File: src/rtl/if_pkg.sv
// Shared types for the instruction-fetch unit.
// Fetch FSM states, data width and the buffered fetch entry.
package if_pkg;

    localparam int XLEN = 32;

    typedef enum logic [1:0] {
        FETCH = 2'd0,
        END   = 2'd1,
        FAULT = 2'd2
    } if_state_e;

    typedef struct packed {
        logic [XLEN-1:0] pc;
        logic [XLEN-1:0] inst;
    } fetch_entry_t;

    // pc+4 with one extra bit so a 32-bit wrap still reads as "too large"
    function automatic logic [XLEN:0] pc_plus4_ext(input logic [XLEN-1:0] pc);
        return {1'b0, pc} + (XLEN+1)'(4);
    endfunction

endpackage

File: src/rtl/inst_fetch_if.sv
// Bundle of instruction-memory, redirect and decode handshake signals.
// master = fetch unit, slave = the memory/decode/execute side.
interface inst_fetch_if;
    import if_pkg::*;

    logic [XLEN-1:0] mem_addr;
    logic            mem_nrd;
    logic [XLEN-1:0] mem_data;
    logic            redirect;
    logic [XLEN-1:0] redirect_pc;
    logic            inst_valid;
    logic            inst_ready;
    logic [XLEN-1:0] inst;
    logic [XLEN-1:0] inst_pc;
    logic            fault;

    modport master (
        output mem_addr, mem_nrd, inst_valid, inst, inst_pc, fault,
        input  mem_data, redirect, redirect_pc, inst_ready
    );

    modport slave (
        input  mem_addr, mem_nrd, inst_valid, inst, inst_pc, fault,
        output mem_data, redirect, redirect_pc, inst_ready
    );

endinterface

File: src/rtl/fetch_fifo.sv
// Two-entry FIFO of {pc, inst} fetch entries.
// Flush has priority over push/pop; the head entry is always on head_o.
module fetch_fifo
    import if_pkg::*;
(
    input  logic         clk,
    input  logic         nrst,
    input  logic         push_i,
    input  logic         pop_i,
    input  logic         flush_i,
    input  fetch_entry_t wdata_i,
    output fetch_entry_t head_o,
    output logic [1:0]   count_o
);

    fetch_entry_t mem_q [2];
    logic         wp_q, wp_d;
    logic         rp_q, rp_d;
    logic [1:0]   cnt_q, cnt_d;
    logic         do_pop;

    assign do_pop = pop_i & (cnt_q != 2'd0);

    // next pointers and occupancy
    always_comb begin
        wp_d  = wp_q;
        rp_d  = rp_q;
        cnt_d = cnt_q;
        if (flush_i) begin
            wp_d  = 1'b0;
            rp_d  = 1'b0;
            cnt_d = 2'd0;
        end else begin
            if (push_i) wp_d = ~wp_q;
            if (do_pop) rp_d = ~rp_q;
            cnt_d = cnt_q + {1'b0, push_i} - {1'b0, do_pop};
        end
    end

    // pointer and count registers
    always_ff @(posedge clk or negedge nrst) begin
        if (!nrst) begin
            wp_q  <= 1'b0;
            rp_q  <= 1'b0;
            cnt_q <= 2'd0;
        end else begin
            wp_q  <= wp_d;
            rp_q  <= rp_d;
            cnt_q <= cnt_d;
        end
    end

    // entry storage; cleared on reset so the head reads zero
    always_ff @(posedge clk or negedge nrst) begin
        if (!nrst) begin
            mem_q[0] <= '0;
            mem_q[1] <= '0;
        end else if (push_i && !flush_i) begin
            mem_q[wp_q] <= wdata_i;
        end
    end

    assign head_o  = mem_q[rp_q];
    assign count_o = cnt_q;

endmodule

File: src/rtl/inst_fetch.sv
// Instruction-fetch unit: owns the pc, reads memory, buffers two entries.
// Optional misaligned-redirect trap enabled by defining IF_ALIGN_CHECK_EN.
module inst_fetch
    import if_pkg::*;
#(
    parameter logic [XLEN-1:0] RESET_PC  = 32'h0000_0000,
    parameter int unsigned     MEM_BYTES = 100
)
(
    input  logic        clk,
    input  logic        nrst,
    inst_fetch_if.master bus
);

    if_state_e       state_q, state_d;
    logic [XLEN-1:0] pc_q, pc_d;
    logic [XLEN-1:0] tgt;
    logic            misaligned;
    logic            end_hit;
    logic            pop;
    logic            rd;
    logic            flush;
    logic [1:0]      count;
    fetch_entry_t    head;
    fetch_entry_t    wentry;

`ifdef IF_ALIGN_CHECK_EN
    assign tgt        = bus.redirect_pc;
    assign misaligned = bus.redirect_pc[1:0] != 2'b00;
`else
    logic unused_lo;
    assign unused_lo  = ^bus.redirect_pc[1:0];
    assign tgt        = {bus.redirect_pc[XLEN-1:2], 2'b00};
    assign misaligned = 1'b0;
`endif

    assign end_hit = pc_plus4_ext(pc_q) > (XLEN+1)'(MEM_BYTES);
    assign pop     = bus.inst_valid & bus.inst_ready;

    // next-state, next-pc, read strobe and flush decode
    always_comb begin
        state_d = state_q;
        pc_d    = pc_q;
        rd      = 1'b0;
        flush   = 1'b0;
        unique case (state_q)
            FETCH: begin
                if (bus.redirect) begin
                    flush = 1'b1;
                    if (misaligned) begin
                        state_d = FAULT;
                    end else begin
                        pc_d    = tgt;
                        state_d = FETCH;
                    end
                end else if (end_hit) begin
                    state_d = END;
                end else if (count != 2'd2 || pop) begin
                    rd   = 1'b1;
                    pc_d = pc_q + XLEN'(4);
                end
            end
            END: begin
                if (bus.redirect) begin
                    flush = 1'b1;
                    if (misaligned) begin
                        state_d = FAULT;
                    end else begin
                        pc_d    = tgt;
                        state_d = FETCH;
                    end
                end
            end
            FAULT: begin
                state_d = FAULT;
            end
            default: begin
                state_d = FETCH;
            end
        endcase
    end

    // state and pc registers
    always_ff @(posedge clk or negedge nrst) begin
        if (!nrst) begin
            state_q <= FETCH;
            pc_q    <= RESET_PC;
        end else begin
            state_q <= state_d;
            pc_q    <= pc_d;
        end
    end

    assign wentry = '{pc: pc_q, inst: bus.mem_data};

    fetch_fifo u_fifo (
        .clk     (clk),
        .nrst    (nrst),
        .push_i  (rd),
        .pop_i   (pop),
        .flush_i (flush),
        .wdata_i (wentry),
        .head_o  (head),
        .count_o (count)
    );

    assign bus.mem_addr   = pc_q;
    assign bus.mem_nrd    = ~(rd & nrst);
    assign bus.inst_valid = count != 2'd0;
    assign bus.inst       = head.inst;
    assign bus.inst_pc    = head.pc;
`ifdef IF_ALIGN_CHECK_EN
    assign bus.fault      = state_q == FAULT;
`else
    assign bus.fault      = 1'b0;
`endif

endmodule

File: src/flat_wrapper.sv
// flat-port wrapper written by rule: the top's interface ports become plain ports
module inst_fetch_flat import if_pkg::*;
#(
    parameter logic [XLEN-1:0] RESET_PC  = 32'h0000_0000,
    parameter int unsigned     MEM_BYTES = 100
)
  (clk, nrst, bus_mem_addr, bus_mem_nrd, bus_inst_valid, bus_inst, bus_inst_pc, bus_fault, bus_mem_data, bus_redirect, bus_redirect_pc, bus_inst_ready);
  inst_fetch_if bus_i ();
  input  logic clk;
  input  logic nrst;
  output wire logic [$bits(bus_i.mem_addr)-1:0] bus_mem_addr;
  output wire logic [$bits(bus_i.mem_nrd)-1:0] bus_mem_nrd;
  output wire logic [$bits(bus_i.inst_valid)-1:0] bus_inst_valid;
  output wire logic [$bits(bus_i.inst)-1:0] bus_inst;
  output wire logic [$bits(bus_i.inst_pc)-1:0] bus_inst_pc;
  output wire logic [$bits(bus_i.fault)-1:0] bus_fault;
  input wire logic [$bits(bus_i.mem_data)-1:0] bus_mem_data;
  input wire logic [$bits(bus_i.redirect)-1:0] bus_redirect;
  input wire logic [$bits(bus_i.redirect_pc)-1:0] bus_redirect_pc;
  input wire logic [$bits(bus_i.inst_ready)-1:0] bus_inst_ready;
  assign bus_mem_addr = bus_i.mem_addr;
  assign bus_mem_nrd = bus_i.mem_nrd;
  assign bus_inst_valid = bus_i.inst_valid;
  assign bus_inst = bus_i.inst;
  assign bus_inst_pc = bus_i.inst_pc;
  assign bus_fault = bus_i.fault;
  assign bus_i.mem_data = bus_mem_data;
  assign bus_i.redirect = bus_redirect;
  assign bus_i.redirect_pc = bus_redirect_pc;
  assign bus_i.inst_ready = bus_inst_ready;
  inst_fetch #(.RESET_PC(RESET_PC), .MEM_BYTES(MEM_BYTES)) u_core (.clk(clk), .nrst(nrst), .bus(bus_i));
endmodule
File: config.mk
export PLATFORM = asap7
export DESIGN_NAME = inst_fetch_flat
export DESIGN_NICKNAME = d
export VERILOG_FILES = /design/src/rtl/if_pkg.sv /design/src/rtl/inst_fetch_if.sv /design/src/rtl/fetch_fifo.sv /design/src/rtl/inst_fetch.sv /design/src/flat_wrapper.sv
export SDC_FILE = /design/constraint.sdc
export NUM_CORES = 1
export LEC_CHECK = 0
export ABC_AREA = 1
export BUFFER_PORTS_ARGS = -buffer_cell BUFx4_ASAP7_75t_R
export CORE_MARGIN = 1
export CORE_UTILIZATION = 45
export CORNER = TC
export CTS_CLUSTER_DIAMETER = 40
export CTS_CLUSTER_SIZE = 8
export DETAILED_ROUTE_END_ITERATION = 8
export MAX_ROUTING_LAYER = M5
export PLACE_DENSITY = 0.68
export SETUP_SLACK_MARGIN = 5.0
export SLEW_MARGIN = 20
export SYNTH_ARGS = -nofsm -noshare
export SYNTH_HDL_FRONTEND = slang
export SYNTH_HIERARCHICAL = 1
export SYNTH_MINIMUM_KEEP_SIZE = 0
export SYNTH_SLANG_ARGS = --single-unit
File: constraint.sdc
# times in ps, capacitances in fF
create_clock -name clk -period 620 [get_ports clk]
set_input_delay 124 -clock clk [delete_from_list [all_inputs] [get_ports clk]]
set_output_delay 124 -clock clk [all_outputs]
set_load 2 [all_outputs]
# Yosys cells after proc, flatten, opt, wreduce, memory -nomap -nowiden
# Cells that the tools add are included.
# op_classes
n_addsub	4
n_lt_le_gt_ge	4
eq_ne	7
muxes	26
n_bitwise	8
n_reduce_logical	12
# op_table
cell	count
64-bit 2-to-1 mux	4
128-bit bitwise mux	1
32-bit 2-to-1 mux	4
64-bit demux with 1-bit select	1
32-bit case mux with 2 select lines	1
32-bit by 3-bit adder with 33-bit output (second input constant)	1
33-bit by 7-bit > comparator with 1-bit output (second input constant)	1
32-bit by 3-bit adder with 32-bit output (second input constant)	1
1-bit 2-to-1 mux	10
2-bit 2-to-1 mux	4
2-bit nonzero test	4
3-bit by 2-bit inequality test with 1-bit output (second input constant)	2
2-bit case mux with 3 select lines	1
2-bit >= comparator (second input constant)	2
2-bit inequality test (second input constant)	2
1-bit inverter with 2-bit output	2
4-bit AND reduction	1
1-bit AND	3
3-bit inequality test (second input constant)	1
1-bit inverter	3
2-bit by 1-bit adder with 2-bit output	1
2-bit by 1-bit == test with 1-bit output (second input constant)	1
2-bit == test (second input constant)	1
1-bit logical AND	2
7 further kinds	7
# totals
regBits	166
inputBits	68
output_inout_bits	99
word_cells	70

# Depth between registers and ports, before layout
# Gate-level depths: netlist (run 1).
# depth
word_depth	10
mapped_depth	19
depth_no_buf	17

# Hierarchy
# The synthesis (run 1) kept the hierarchy.
# by_module_without_submodules
module	instances	cells_per_inst	area_per_inst_um2	seq_area_each_um2
fetch_fifo	1	584	92.933	50.039
inst_fetch	1	424	53.304	12.131

# Worst setup path before layout (run 1)
# No wires, ideal clock.
# synth_timing
path_kind	reg2reg
start	register u_core.pc_q[4] (netlist: u_core/bus.mem_addr[4])
end	register u_core/u_fifo/mem_q[104] (netlist bit)
setup_time_ps	19.5
arrival_time_ps	485.8
required_ps	600.5
slack_ps	114.7
path_stages_with_launch	17
n_path_buf	2
period_less_slack_ps	505.3
cell_sequence	DFFASRHQNx1 -> NOR3x2 -> NAND2x2 -> NOR2x2 -> NAND2x2 -> NOR2x1 -> AOI21x1 -> NOR2x1 -> NOR2x1 -> INVx1 -> NOR2x1 -> AND3x1 -> AND2x2 -> AND3x4 -> BUFx6f -> BUFx3 -> AO21x1
# synth_via
elab_chain_len	6
# synth_lines
element	line	rtl
start: declaration	inst_fetch.sv:16	logic [XLEN-1:0] pc_q, pc_d;
start signal: assignment	inst_fetch.sv:90	pc_q <= pc_d;
32-bit by 3-bit adder with 33-bit output	if_pkg.sv:20	return {1'b0, pc} + (XLEN+1)'(4);
33-bit by 7-bit > comparator with 1-bit output	inst_fetch.sv:37	assign end_hit = pc_plus4_ext(pc_q) > (XLEN+1)'(MEM_BYTES);
1-bit 2-to-1 mux	inst_fetch.sv:56	end else if (end_hit) begin
1-bit 2-to-1 mux	inst_fetch.sv:48	if (bus.redirect) begin
1-bit 2-to-1 mux	inst_fetch.sv:46	unique case (state_q)
net u_core.rd	inst_fetch.sv:21	logic rd;
1-bit logical AND	fetch_fifo.sv:58	end else if (push_i && !flush_i) begin
end signal: indexed assignment	fetch_fifo.sv:59	mem_q[wp_q] <= wdata_i;
end: declaration	fetch_fifo.sv:16	fetch_entry_t mem_q [2];
# The timed path passes the listed nets, and every way through them passes these cells.
# A chain may end at the register's enable or synchronous reset.

# Final worst setup path (run 1)
# layout_timing
start	register u_core.pc_q[4] (netlist: u_core/bus.mem_addr[4])
end	output port bus_mem_nrd
# layout_via
elab_chain_len	7
# layout_lines
element	line	rtl
32-bit by 3-bit adder with 33-bit output	if_pkg.sv:20	
33-bit by 7-bit > comparator with 1-bit output	inst_fetch.sv:37	
1-bit 2-to-1 mux	inst_fetch.sv:56	
1-bit 2-to-1 mux	inst_fetch.sv:48	
1-bit 2-to-1 mux	inst_fetch.sv:46	
1-bit AND	inst_fetch.sv:108	assign bus.mem_nrd = ~(rd & nrst);
1-bit inverter	inst_fetch.sv:108	
end: declaration	flat_wrapper.sv:12	output wire logic [$bits(bus_i.mem_nrd)-1:0] bus_mem_nrd;
# No other way between the ends.

==> impl_results.md, run 1 <==
- Outcome: complete, no violations
- Startpoint Class: flip-flop
- Cell area after synthesis: 146 um^2
- Max-Cap Viols: 0
- Post-CTS Hold Fix Bufs: 0
- Fmax: 1.69 GHz
- Share of the synthesized area in the top cell type: 42.5%
- FF+latch count, synth: 164
- GRT Total Usage: 12.0%
- Initial DRC count: 224
- M3 wire len: 1.43 mm
- Count of different cell masters after synthesis: 36
- CP peak stage delay: 77 ps
- P_leak: 149 nW
- Leading area contributor after synthesis: DFFASRHQNx1
- Mapped Cells: 1008
- Vias in the first global route: 9135
- WS Path Type: reg -> out
- Ant diodes: 0
- Max IR drop VDD: 1.83 mV
- Final Wtd Congestion: 0.602
- Final ANT Viol Nets: 0
- CTS tree: built
- Max_slew headroom: 39.1%
- Number of I/O pins: 167
- Net count, final: 1415
- Minimum clock period: 592 ps
- Crit-path cells: BUFx3 -> INVx8 -> NAND2x2 -> NOR2x2 -> BUFx3 -> AOI21x1 -> OAI22x1 -> NOR2x1 -> NAND2x1 -> NOR2x1 -> NAND2x1 -> NOR2x1 -> AND3x1 -> NAND3x1 -> BUFx4f
- Die footprint: 401 um^2
- Via count: 9770
- Buf/Inv on CP: 4
- Initial core utilization: 45.6%
- Sequential-to-total area share from yosys stat: 42.5%
- M4 WL: 196 um
- Global-route wire length before repair: 4.77 mm
- Syn Area/Cell: 0.145 um^2
- Wire length per cell: 2.01 um
- Critical path's top delay family: simple AND/OR/NAND/NOR gates
- Crit path max fanout: 8
- Layout area overhead: 21.9%
- Die X: 20.0 um
- Core area: 320 um^2
- Count of final hold-check violations: 0
- Worst Path Required: 496 ps
- CTS H-tree lvls: 4
- Setup TNS: 0 ps
- Residual DRC: 0
- M2 Wirelength: 1.30 mm
- CTS Root Buffer Type: BUFx4
- Clock skew: 6.23 ps
- Slew Limit Fails: 0
- IO buf count: 161
- Clock Latency Late Sink: 85 ps
- Fin crit share: 95.5%
- Hold Crit Class: in -> async
- Drt pass-1 iters: 3
- Critical Path AT: 468 ps
- Grt ovf: 0
- Largest net degree at the start of global routing: 96
- Clock tree buffer depth: 2
- Final wirelength: 2.99 mm
- Power density over the cells: 4770 nW/um^2
- Setup crit end kind: output pin
- YS warnings: 34
- RSZ-0062 raised after global routing: no
- # fillers: 1751
- Layout cell share with drive strength beyond 1: 31.5%
- Via density: 6.55
- FP Rows: 66
- Die height: 20.0 um
- Clock transition at the registers of the reported paths: 18 ps
- Top cells by area, synth: DFFASRHQNx1, NOR2x1, AO21x1, AOI21x1, AND2x2
- Final setup vio count: 0
- Clock Sinks: 164
- CP max-delay cell: DFFASRHQNx1
- Num CTS Buffers: 17
- Tot Pwr: 0.849 mW
- Worst Tran Pin Value: 195 ps
- Placed wire-length estimate: 2.13 mm
- CP most frequent cell: NOR2x1
==> cell usage after synthesis, drive strengths merged <==
cell type  number
AND2           91
AND3            8
AND4            1
AO21          160
AO22            1
AO31            1
AOI21          75
BUF            65
DFFASRHQN     164
INV            57
NAND2          74
NAND3          44
NOR2          189
NOR3            7
OA21            2
OAI21          47
OAI22           1
OR2             1
OR3             5
OR4             5
TIEHI           2
TIELO           1
XOR2            7
==> cells in the final DEF, fill, tap and decap left out, drive strengths merged, types with 5 or more instances in the layout <==
cell type	instances
TIEHI	164
XOR2	7
OAI21	47
AND2	91
INV	66
OR3	5
DFFASRHQN	164
AO21	160
BUF	240
NOR2	189
OR4	5
AOI21	75
NOR3	7
AND3	8
NAND2	74
NAND3	44
TIELO	7
==> metrics by stage <==
stage                     cell area, um^2  util (%)  hold slack (ps)  instances  setup slack [ps]
after floorplan                       154         -             72.1       1176               115
after global placement                170      52.9             75.0       1428              65.2
after detailed placement              170      52.9             74.9       1428              63.0
after CTS                             175      54.7             35.6       1466              6.34
after global routing                  178      55.6             31.9       1492              8.04
final                                 178      55.6             39.7       1492              27.9
==> cell families after synthesis <==
logic type / share of synthesized area, %
AO/OA/AOI/OAI: 19.8
XOR/XNOR: 0.768
buffers and inverters: 6.84
flip-flops: 42.5
other: 0.0897
AND/OR/NAND/NOR: 30.0
==> where the power goes <==
| part | internal, mW | switching [mW] | total (mW) | leakage, nW |
|---|---|---|---|---|
| clock network | 0.151 | 0.124 | 0.275 | 7.40 |
| registers | 0.292 | 0.0264 | 0.318 | 31.9 |
| logic | 0.106 | 0.151 | 0.256 | 109 |
==> repair_timing <==
action / 4_1_cts / 5_1_grt
setup buffers: 6 / 26
resized for setup: 0 / 7
setup endpoints to repair: 1 / 1
pin swaps: 1 / 14
==> layer usage <==
metal | track usage (%) | vias up | part of all wire (%)
M7 | - | - | 0
M1 | - | 3778 | -
M2 | 23.3 | 5416 | 43
M5 | 1.95 | 0 | 2.3
M3 | 17.7 | 488 | 48
M4 | 2.09 | 88 | 6.5
M6 | - | 0 | 0
==> worst paths after layout <==
kind | from | to | slack [ps] | cells past startpoint
min in group clk | bus_mem_data[7] | u_core/u_fifo/mem_q[7] | 67 | 2
hold reg to reg | u_core/u_fifo/mem_q[103] | u_core/u_fifo/mem_q[103] | 75 | 2
hold / removal | nrst | u_core/u_fifo/mem_q[24] | 40 | 1
setup / recovery | u_core/bus.mem_addr[4] | bus_mem_nrd | 28 | 15
max in group asynchronous | nrst | u_core/bus.mem_addr[27] | 458 | 2
setup reg to reg | u_core/bus.mem_addr[8] | u_core/u_fifo/mem_q[119] | 77 | 17
==> area by class of cell <==
class | instances | area [um^2] | share of cell area, %
Inverter | 57 | 3.00 | 1.68
Multi-Input combinational cell | 719 | 74.5 | 41.8
Clock buffer | 23 | 4.37 | 2.45
Tie cell | 171 | 7.48 | 4.20
Timing Repair Buffer | 217 | 22.0 | 12.4
Sequential cell | 164 | 62.2 | 34.9
Tap cell | 132 | 3.85 | 2.16
Clock inverter | 9 | 0.816 | 0.458
==> registers in the layout (all words and copies together) (netlist names) <==
register / count
u_core/u_fifo/mem_q: 128
u_core/bus.mem_addr: 30
u_core/state_q: 2
u_core/u_fifo/count_o: 2
u_core/u_fifo/rp_q: 1
u_core/u_fifo/wp_q: 1
(Power assumes the default switching activity.)
==> inputs of run 2 (changes only) <==
CTS_CLUSTER_DIAMETER = not set   (was 40)
GPL_ROUTABILITY_DRIVEN = 0   (was not set)
SYNTH_HIERARCHICAL = not set   (was 1)
SYNTH_MINIMUM_KEEP_SIZE = not set   (was 0)
==> run 2 against run 1 <==
Combinational power down 13%. Synthesized cell count is 1.5% higher. Die area down 5.4%. Wire length is 4.5% lower. Via count fell by 1.5%. Non-clock buffer count shrank 12. Flip-flop and latch count decreased by 4. Synthesized area shrank 6.0%. Utilization grew 0.82 points. Clock skew increased by 0.34 ps. First-iteration DRC count shrank 23%. Clock-buffer cell count down 2. Critical path type unchanged. Largest cell class unchanged. Largest power group is now the clock network. Highest routed layer unchanged.
==> impl_results.md, run 2 <==
- Setup TNS: 0 ps (unchanged)
- Num CTS Buffers: 17 (unchanged)
- Count of final hold-check violations: 0 (unchanged)
- Most common cell in the netlist: AO21x1
- Layout cell share with drive strength beyond 1: 24.1% (-7.4 points)
- Mapped Cells: 1023 (+1.5%)
- RR Endpoint: u_core.u_fifo.mem_q[66]
- Max_slew headroom: 34.0% (-5.1 points)
- Clock tree buffer depth: 2 (unchanged)
- Worst Tran Pin Value: 211 ps (+16.4 ps)
- Prevailing post-synth register cell: DFFASRHQNx1
- WS Path Type: reg -> out
- IO buf count: 159 (-1.2%)
- Initial DRC count: 172 (-23%)
- Clock Sinks: 160 (-2.4%)
- Leading area contributor after synthesis: DFFASRHQNx1
- CTS tree: built
- FF+latch count, synth: 160 (-2.4%)
- Final wirelength: 2.86 mm (-4.5%)
- Final ANT Viol Nets: 0 (unchanged)
- Residual DRC: 0 (unchanged)
- Minimum clock period: 600 ps (+7.51 ps)
- Clock transition at the registers of the reported paths: 18 ps (about the same)
- Reg2reg setup slack: 55 ps (-22 ps)
- Most common cell after layout, fill and taps aside: AO21x1
- P_leak: 133 nW (-10%)
- Outcome: complete, no violations
- GRT Total Usage: 12.1% (+0.097 points)
- Share of the synthesized area in the top cell type: 44.1% (+1.6 points)
- YS warnings: 1 (-97%)
- Fmax: 1.67 GHz (-1.3%)
- Global-route wire length before repair: 4.53 mm (-5.0%)
- Via count: 9628 (-1.5%)
- Internal power: 0.475 mW (-13%)
- Drt pass-1 iters: 4 (+1)
- Die X: 19.5 um (-2.8%)
- Number of I/O pins: 167 (unchanged)
- Ant diodes: 0 (unchanged)
- FP Rows: 64 (-3.0%)
- Fin crit share: 96.7% (+1.2 points)
- Die footprint: 379 um^2 (-5.4%)
- Sw Ratio: 34.8% (-0.59 points)
- Setup crit end kind: output pin
- Seq pwr share: 34.0% (-3.5 points)
- Sequential-to-total area share from yosys stat: 44.1% (+1.6 points)
- Startpoint Class: flip-flop
- Max IR drop VDD: 2.06 mV (+12%)
- Post-CTS Hold Fix Bufs: 0 (unchanged)
- Net switching power: 0.253 mW (-16%)
- Hold Crit Class: in -> async
- Worst reg2reg path startpoint: u_core.bus.mem_addr[2]
- R2R depth: 19 (+2)
- Worst Path Required: 496 ps (about the same)
- Clock skew: 6.56 ps (+0.336 ps)
- Clock Latency Late Sink: 86 ps (about the same)
- Vias in the first global route: 8905 (-2.5%)
- Final setup vio count: 0 (unchanged)
- Critical Path AT: 476 ps (+8 ps)
- Core area: 301 um^2 (-5.9%)
- Syn Area/Cell: 0.134 um^2 (-7.4%)
- Power density over the cells: 4280 nW/um^2 (-10%)
- Commonest non-fill, non-tap cells in the layout: AO21x1, NOR2x1, BUFx4, DFFASRHQNx1, TIEHIx1
- Net count, final: 1414 (-0.071%)
- Via density: 6.47 (-1.1%)
- Wire length per cell: 1.92 um (-4.2%)
- # fillers: 1653 (-5.6%)
- Largest net degree at the start of global routing: 125 (+30%)
- Top cells by area, synth: DFFASRHQNx1, AO21x1, NOR2x1, INVx1, OAI21x1
- Ys async rst share: 100% (unchanged)
- Initial core utilization: 45.6% (about the same)
- Tot Pwr: 0.728 mW (-14%)
- Count of different cell masters after synthesis: 30 (-17%)
- Placed wire-length estimate: 2.05 mm (-3.9%)
- Slew Limit Fails: 0 (unchanged)
- Max reg flops: 124 (-3.1%)
- RSZ-0062 raised after global routing: no
- Clock network power share: 35.4% (+3.1 points)
- CTS Root Buffer Type: BUFx4
- Biggest register: u_core.u_fifo.mem_q
- Logic gate share of total power: 30.5% (+0.3 points)
- Grt ovf: 0 (unchanged)
- CTS H-tree lvls: 4 (unchanged)
- Layout area overhead: 23.8%
- Crit path max fanout: 4 (-4)
- Max-Cap Viols: 0 (unchanged)
- Top cells by count, synth: AO21x1, NOR2x1, DFFASRHQNx1, INVx1, BUFx2
- Cell area after synthesis: 137 um^2 (-6.0%)
- Die height: 19.5 um (-2.8%)
## run 2: worst max path at each step
stage	end	cells after the start	slack [ps]	from
2_1_floorplan	u_core.u_fifo.mem_q[116]	15	131	u_core.bus.mem_addr[2]
3_3_place_gp	u_core.u_fifo.mem_q[95]	17	56	u_core.bus.mem_addr[2]
3_5_place_dp	u_core.u_fifo.mem_q[103]	16	54	u_core.bus.mem_addr[2]
4_1_cts	bus_mem_nrd	11	8	u_core.bus.mem_addr[13]
5_1_grt	bus_mem_nrd	11	2	u_core.bus.mem_addr[14]
6_report	bus_mem_nrd	11	20	u_core.bus.mem_addr[14]
## run 2: kinds of logic (layout without fill, tap and decap cells)
group	Yosys count	in the layout	synth area share, %
and+or+nand+nor	325	325	23.0
xor gates and xnor gates	19	19	2.22
DFF	160	160	44.1
AOI/OAI and AO/OA	292	292	21.7
other	2	165	0.0637
buffers and inverters	225	398	8.81
## run 2: repair_timing
action	4_1_cts	5_1_grt
setup buffers	9	18
resized for setup	2	5
pin swaps	1	5
gates cloned	0	0
endpoints found under the setup margin	1	1
## run 2: layer usage
layer	global-route usage, %	vias up	wire length (um)
M1	-	3707	-
M2	22.3	5311	1140
M3	18.3	509	1400
M4	2.37	101	236
M5	2.43	0	89
M6	-	0	0
M7	-	-	0
## run 2: area by class of cell
| class | instances | area [um^2] | area share [%] |
|---|---|---|---|
| Timing Repair Buffer | 205 | 21.3 | 12.5 |
| Clock inverter | 11 | 1.20 | 0.703 |
| Sequential cell | 160 | 60.7 | 35.7 |
| Multi-Input combinational cell | 636 | 65.1 | 38.2 |
| Inverter | 161 | 7.10 | 4.17 |
| Tap cell | 128 | 3.73 | 2.19 |
| Tie cell | 165 | 7.22 | 4.24 |
| Clock buffer | 21 | 3.86 | 2.27 |
## run 2: power groups by stage
| stage | combinational, mW | clock [mW] | sequential, mW |
|---|---|---|---|
| finish | 0.222 | 0.258 | 0.248 |
| global route | 0.234 | 0.271 | 0.248 |
| CTS | 0.215 | 0.261 | 0.248 |
| detailed placement | 0.209 | 0 | 0.255 |
| global placement | 0.208 | 0 | 0.255 |
| floorplan | 0.144 | 0 | 0.251 |
## run 2: per-stage QoR
step / utilization, % / setup slack [ps] / cells / hold slack (ps) / cell area, um^2
after floorplan: - / 131 / 1186 / 54.5 / 145
after global placement: 53.5 / 56.4 / 1426 / 56.3 / 161
after detailed placement: 53.5 / 53.5 / 1426 / 56.6 / 161
after CTS: 55.5 / 7.57 / 1467 / 45.2 / 167
after global routing: 56.4 / 2.33 / 1487 / 40.7 / 170
final: 56.4 / 20.4 / 1487 / 46.2 / 170
## run 2: worst max-delay path, stage by stage, from the launching register on
cell,delay (ps)
DFFASRHQNx1,71
NOR2x1,32
NAND2x2,28
NOR2x2,22
NAND3x1,31
XOR2x2,35
INVx1,22
AND4x1,35
AND4x1,31
AND4x1,34
NAND3x1,14
BUFx4,32
==> inputs of run 3 (changes only) <==
CORE_UTILIZATION = 23   (was 45)
PLACE_DENSITY = 0.42   (was 0.68)
RECOVER_POWER = 100   (was not set)
==> run 3 against run 2 <==
Power increased by 14%. Clock power is 41% higher. Wire length increased by 21%. Worst hold slack better by 9.2 ps. Via count fell by 1.5%. Maximum frequency increased by 0.67%. Clock skew grew 0.75 ps. Non-clock buffer count is 3 higher. First-iteration DRC count shrank 26%. Cell count grew 3.7%. Critical path type unchanged.
==> impl_results.md, run 3 (synthesis gave the netlist of run 2 again) <==
- Placed wire-length estimate: 2.45 mm (+20%)
- Worst reg2reg path startpoint: u_core.bus.mem_addr[2]
- Most common cell after layout, fill and taps aside: AO21x1
- CTS Root Buffer Type: BUFx8
- Num CTS Buffers: 17 (unchanged)
- # fillers: 2785 (+68%)
- Die footprint: 699 um^2 (+84%)
- RSZ-0062 raised after global routing: yes
- Setup TNS: 0 ps (unchanged)
- Setup crit end kind: output pin
- Via density: 6.15 (-5.0%)
- Worst Tran Pin Value: 238 ps (+26.4 ps)
- GRT Total Usage: 7.97% (-4.1 points)
- Critical Path AT: 472 ps (-4 ps)
- Max_slew headroom: 25.8% (-8.2 points)
- Ant diodes: 0 (unchanged)
- Core area: 593 um^2 (+97%)
- Worst Path Required: 496 ps (about the same)
- Max-Cap Viols: 0 (unchanged)
- Global-route wire length before repair: 5.25 mm (+16%)
- Startpoint Class: flip-flop
- Number of I/O pins: 167 (unchanged)
- Fmax: 1.68 GHz (+0.67%)
- Clock skew: 7.32 ps (+0.753 ps)
- Reg2reg setup slack: 28 ps (-27 ps)
- Die height: 26.4 um (+36%)
- Setup crit start: u_core.bus.mem_addr[2]
- Max reg flops: 124 (unchanged)
- Clock Sinks: 160 (unchanged)
- Min-delay src: u_core.u_fifo.mem_q[50]
- Max IR drop VDD: 2.09 mV (+1.7%)
- CTS H-tree lvls: 4 (unchanged)
- Clock Latency Late Sink: 82 ps (-4 ps)
- Final wirelength: 3.45 mm (+21%)
- Net count, final: 1417 (+0.21%)
- Residual DRC: 0 (unchanged)
- FP Rows: 90 (+41%)
- Initial DRC count: 127 (-26%)
- Final setup vio count: 0 (unchanged)
- IO buf count: 159 (unchanged)
- Grt ovf: 0 (unchanged)
- Biggest register: u_core.u_fifo.mem_q
- M2 Wirelength: 1.51 mm (+33%)
- Dpl cell area: 163 um^2 (+1.2%)
- Vias in the first global route: 8995 (+1.0%)
- Critical path's top delay family: simple AND/OR/NAND/NOR gates
- Power density over the cells: 4780 nW/um^2 (+12%)
- Wire length per cell: 2.24 um (+16%)
- Via count: 9480 (-1.5%)
- Post-route cell area: 174 um^2 (+2.0%)
- Post-route insts no fill: 1542 (+3.7%)
- Clock transition at the registers of the reported paths: 14 ps (-4 ps)
- P_leak: 135 nW (+1.2%)
- M3 wire len: 1.61 mm (+16%)
- Hold Crit Class: reg -> reg
- Clock tree buffer depth: 2 (unchanged)
- Fin crit share: 96.1% (-0.64 points)
- Outcome: complete, no violations
- Buf/Inv on CP: 3 (+1)
- Final ANT Viol Nets: 0 (unchanged)
- Tot Pwr: 0.830 mW (+14%)
- Count of final hold-check violations: 0 (unchanged)
- CP max-delay cell: DFFASRHQNx1
- Die X: 26.4 um (+36%)
- Layout cell share with drive strength beyond 1: 24.3% (+0.17 points)
- CTS tree: built
- CP most frequent cell: AND4x1
- Slew Limit Fails: 0 (unchanged)
- Initial core utilization: 23.2% (-22 points)
- Post-Place Setup Slack: 25.7 ps (-27.8 ps)
- WS Path Type: reg -> out
- Commonest non-fill, non-tap cells in the layout: AO21x1, NOR2x1, DFFASRHQNx1, TIEHIx1
- Layout area overhead: 26.3%
- Placed cell count: 1481 (+3.9%)
- Post-CTS Hold Fix Bufs: 0 (unchanged)
- CP peak stage delay: 69 ps (about the same)
- Minimum clock period: 596 ps (-3.99 ps)
- Drt pass-1 iters: 4 (unchanged)
- Largest net degree at the start of global routing: 100 (-20%)
- Setup ws final: 24.4 ps (+3.99 ps)
- Crit path max fanout: 6 (+2)
- M4 WL: 221 um (-6.4%)
- Crit-path cells: NOR2x2 -> NAND2x2 -> NOR2x2 -> BUFx2 -> NAND2x1 -> INVx1 -> NOR2x1 -> NOR2x1 -> AND4x1 -> AND4x1 -> AND4x1 -> NAND3x1 -> BUFx4f
## run 3: changes by cell type in the layout (fill, tap and decap cells not counted), moves of 2 or more
cell	delta
AND2x4	-9
BUFx6f	-3
INVx3	-3
BUFx4	-3
BUFx2	+19
BUFx3	-14
INVx5	+2
BUFx16f	+16
AND2x2	+9
BUFx10	-11
## run 3: layer usage
metal | GRT usage, % | vias to the layer above | share of wire (%)
M1 | - | 3713 | -
M2 | 14.5 | 5320 | 44
M3 | 11.4 | 352 | 47
M4 | 2.42 | 95 | 6.4
M5 | 1.74 | 0 | 3.0
M6 | - | 0 | 0
M7 | - | - | 0
## run 3: worst paths after layout
check | to | cells past startpoint
worst max-delay path | bus_mem_nrd | 13
worst min-delay path | u_core.u_fifo.mem_q[50] | 1
worst max register to register | u_core.bus.mem_addr[15] | 19
worst min register to register | u_core.u_fifo.mem_q[50] | 1
max in group asynchronous | u_core.u_fifo.mem_q[28] | 2
min in group asynchronous | u_core.u_fifo.mem_q[121] | 1
## run 3: final cells by class
type	instances	area, um^2	share of cell area [%]
Multi-Input combinational cell	636	64.6	37.2
Clock inverter	11	1.76	1.02
Sequential cell	160	60.7	34.9
Inverter	161	7.10	4.09
Clock buffer	21	5.99	3.45
Tie cell	165	7.22	4.16
Timing Repair Buffer	208	21.0	12.1
Tap cell	180	5.25	3.02
## run 3: what timing repair did
item / in CTS / in global routing
gates resized for setup: 2 / 6
pin swaps: 3 / 7
endpoints found under the setup margin: 1 / 20
setup buffers: 9 / 19
## run 3: worst register-to-register path, stage delays in order, from the launching register on
cell and delay, ps:
DFFASRHQNx1 67, NOR2x2 28, NAND2x2 40, NOR2x2 34, BUFx2 29, NAND2x1 12, INVx1 11, NOR2x1 16
NOR2x1 21, BUFx3 25, NAND2x1 12, NOR2x1 15, NAND2x1 13, NOR2x1 19, NAND3x2 29, BUFx2 33
AND2x2 50, INVx1 65, OA21x2 42, AO21x1 22
## run 3: per-stage QoR
stage	util (%)	hold slack, ps
2_1_floorplan	-	54.5
3_3_place_gp	27.5	56.1
3_5_place_dp	27.5	56.7
4_1_cts	29.0	45.4
5_1_grt	29.3	53.6
6_report	29.3	55.3
## run 3: report_power, final
part           total (mW)  internal [mW]  switching (mW)
registers           0.250          0.235          0.0153
logic               0.217         0.0999           0.117
clock network       0.363          0.215           0.148
total               0.830          0.549           0.280
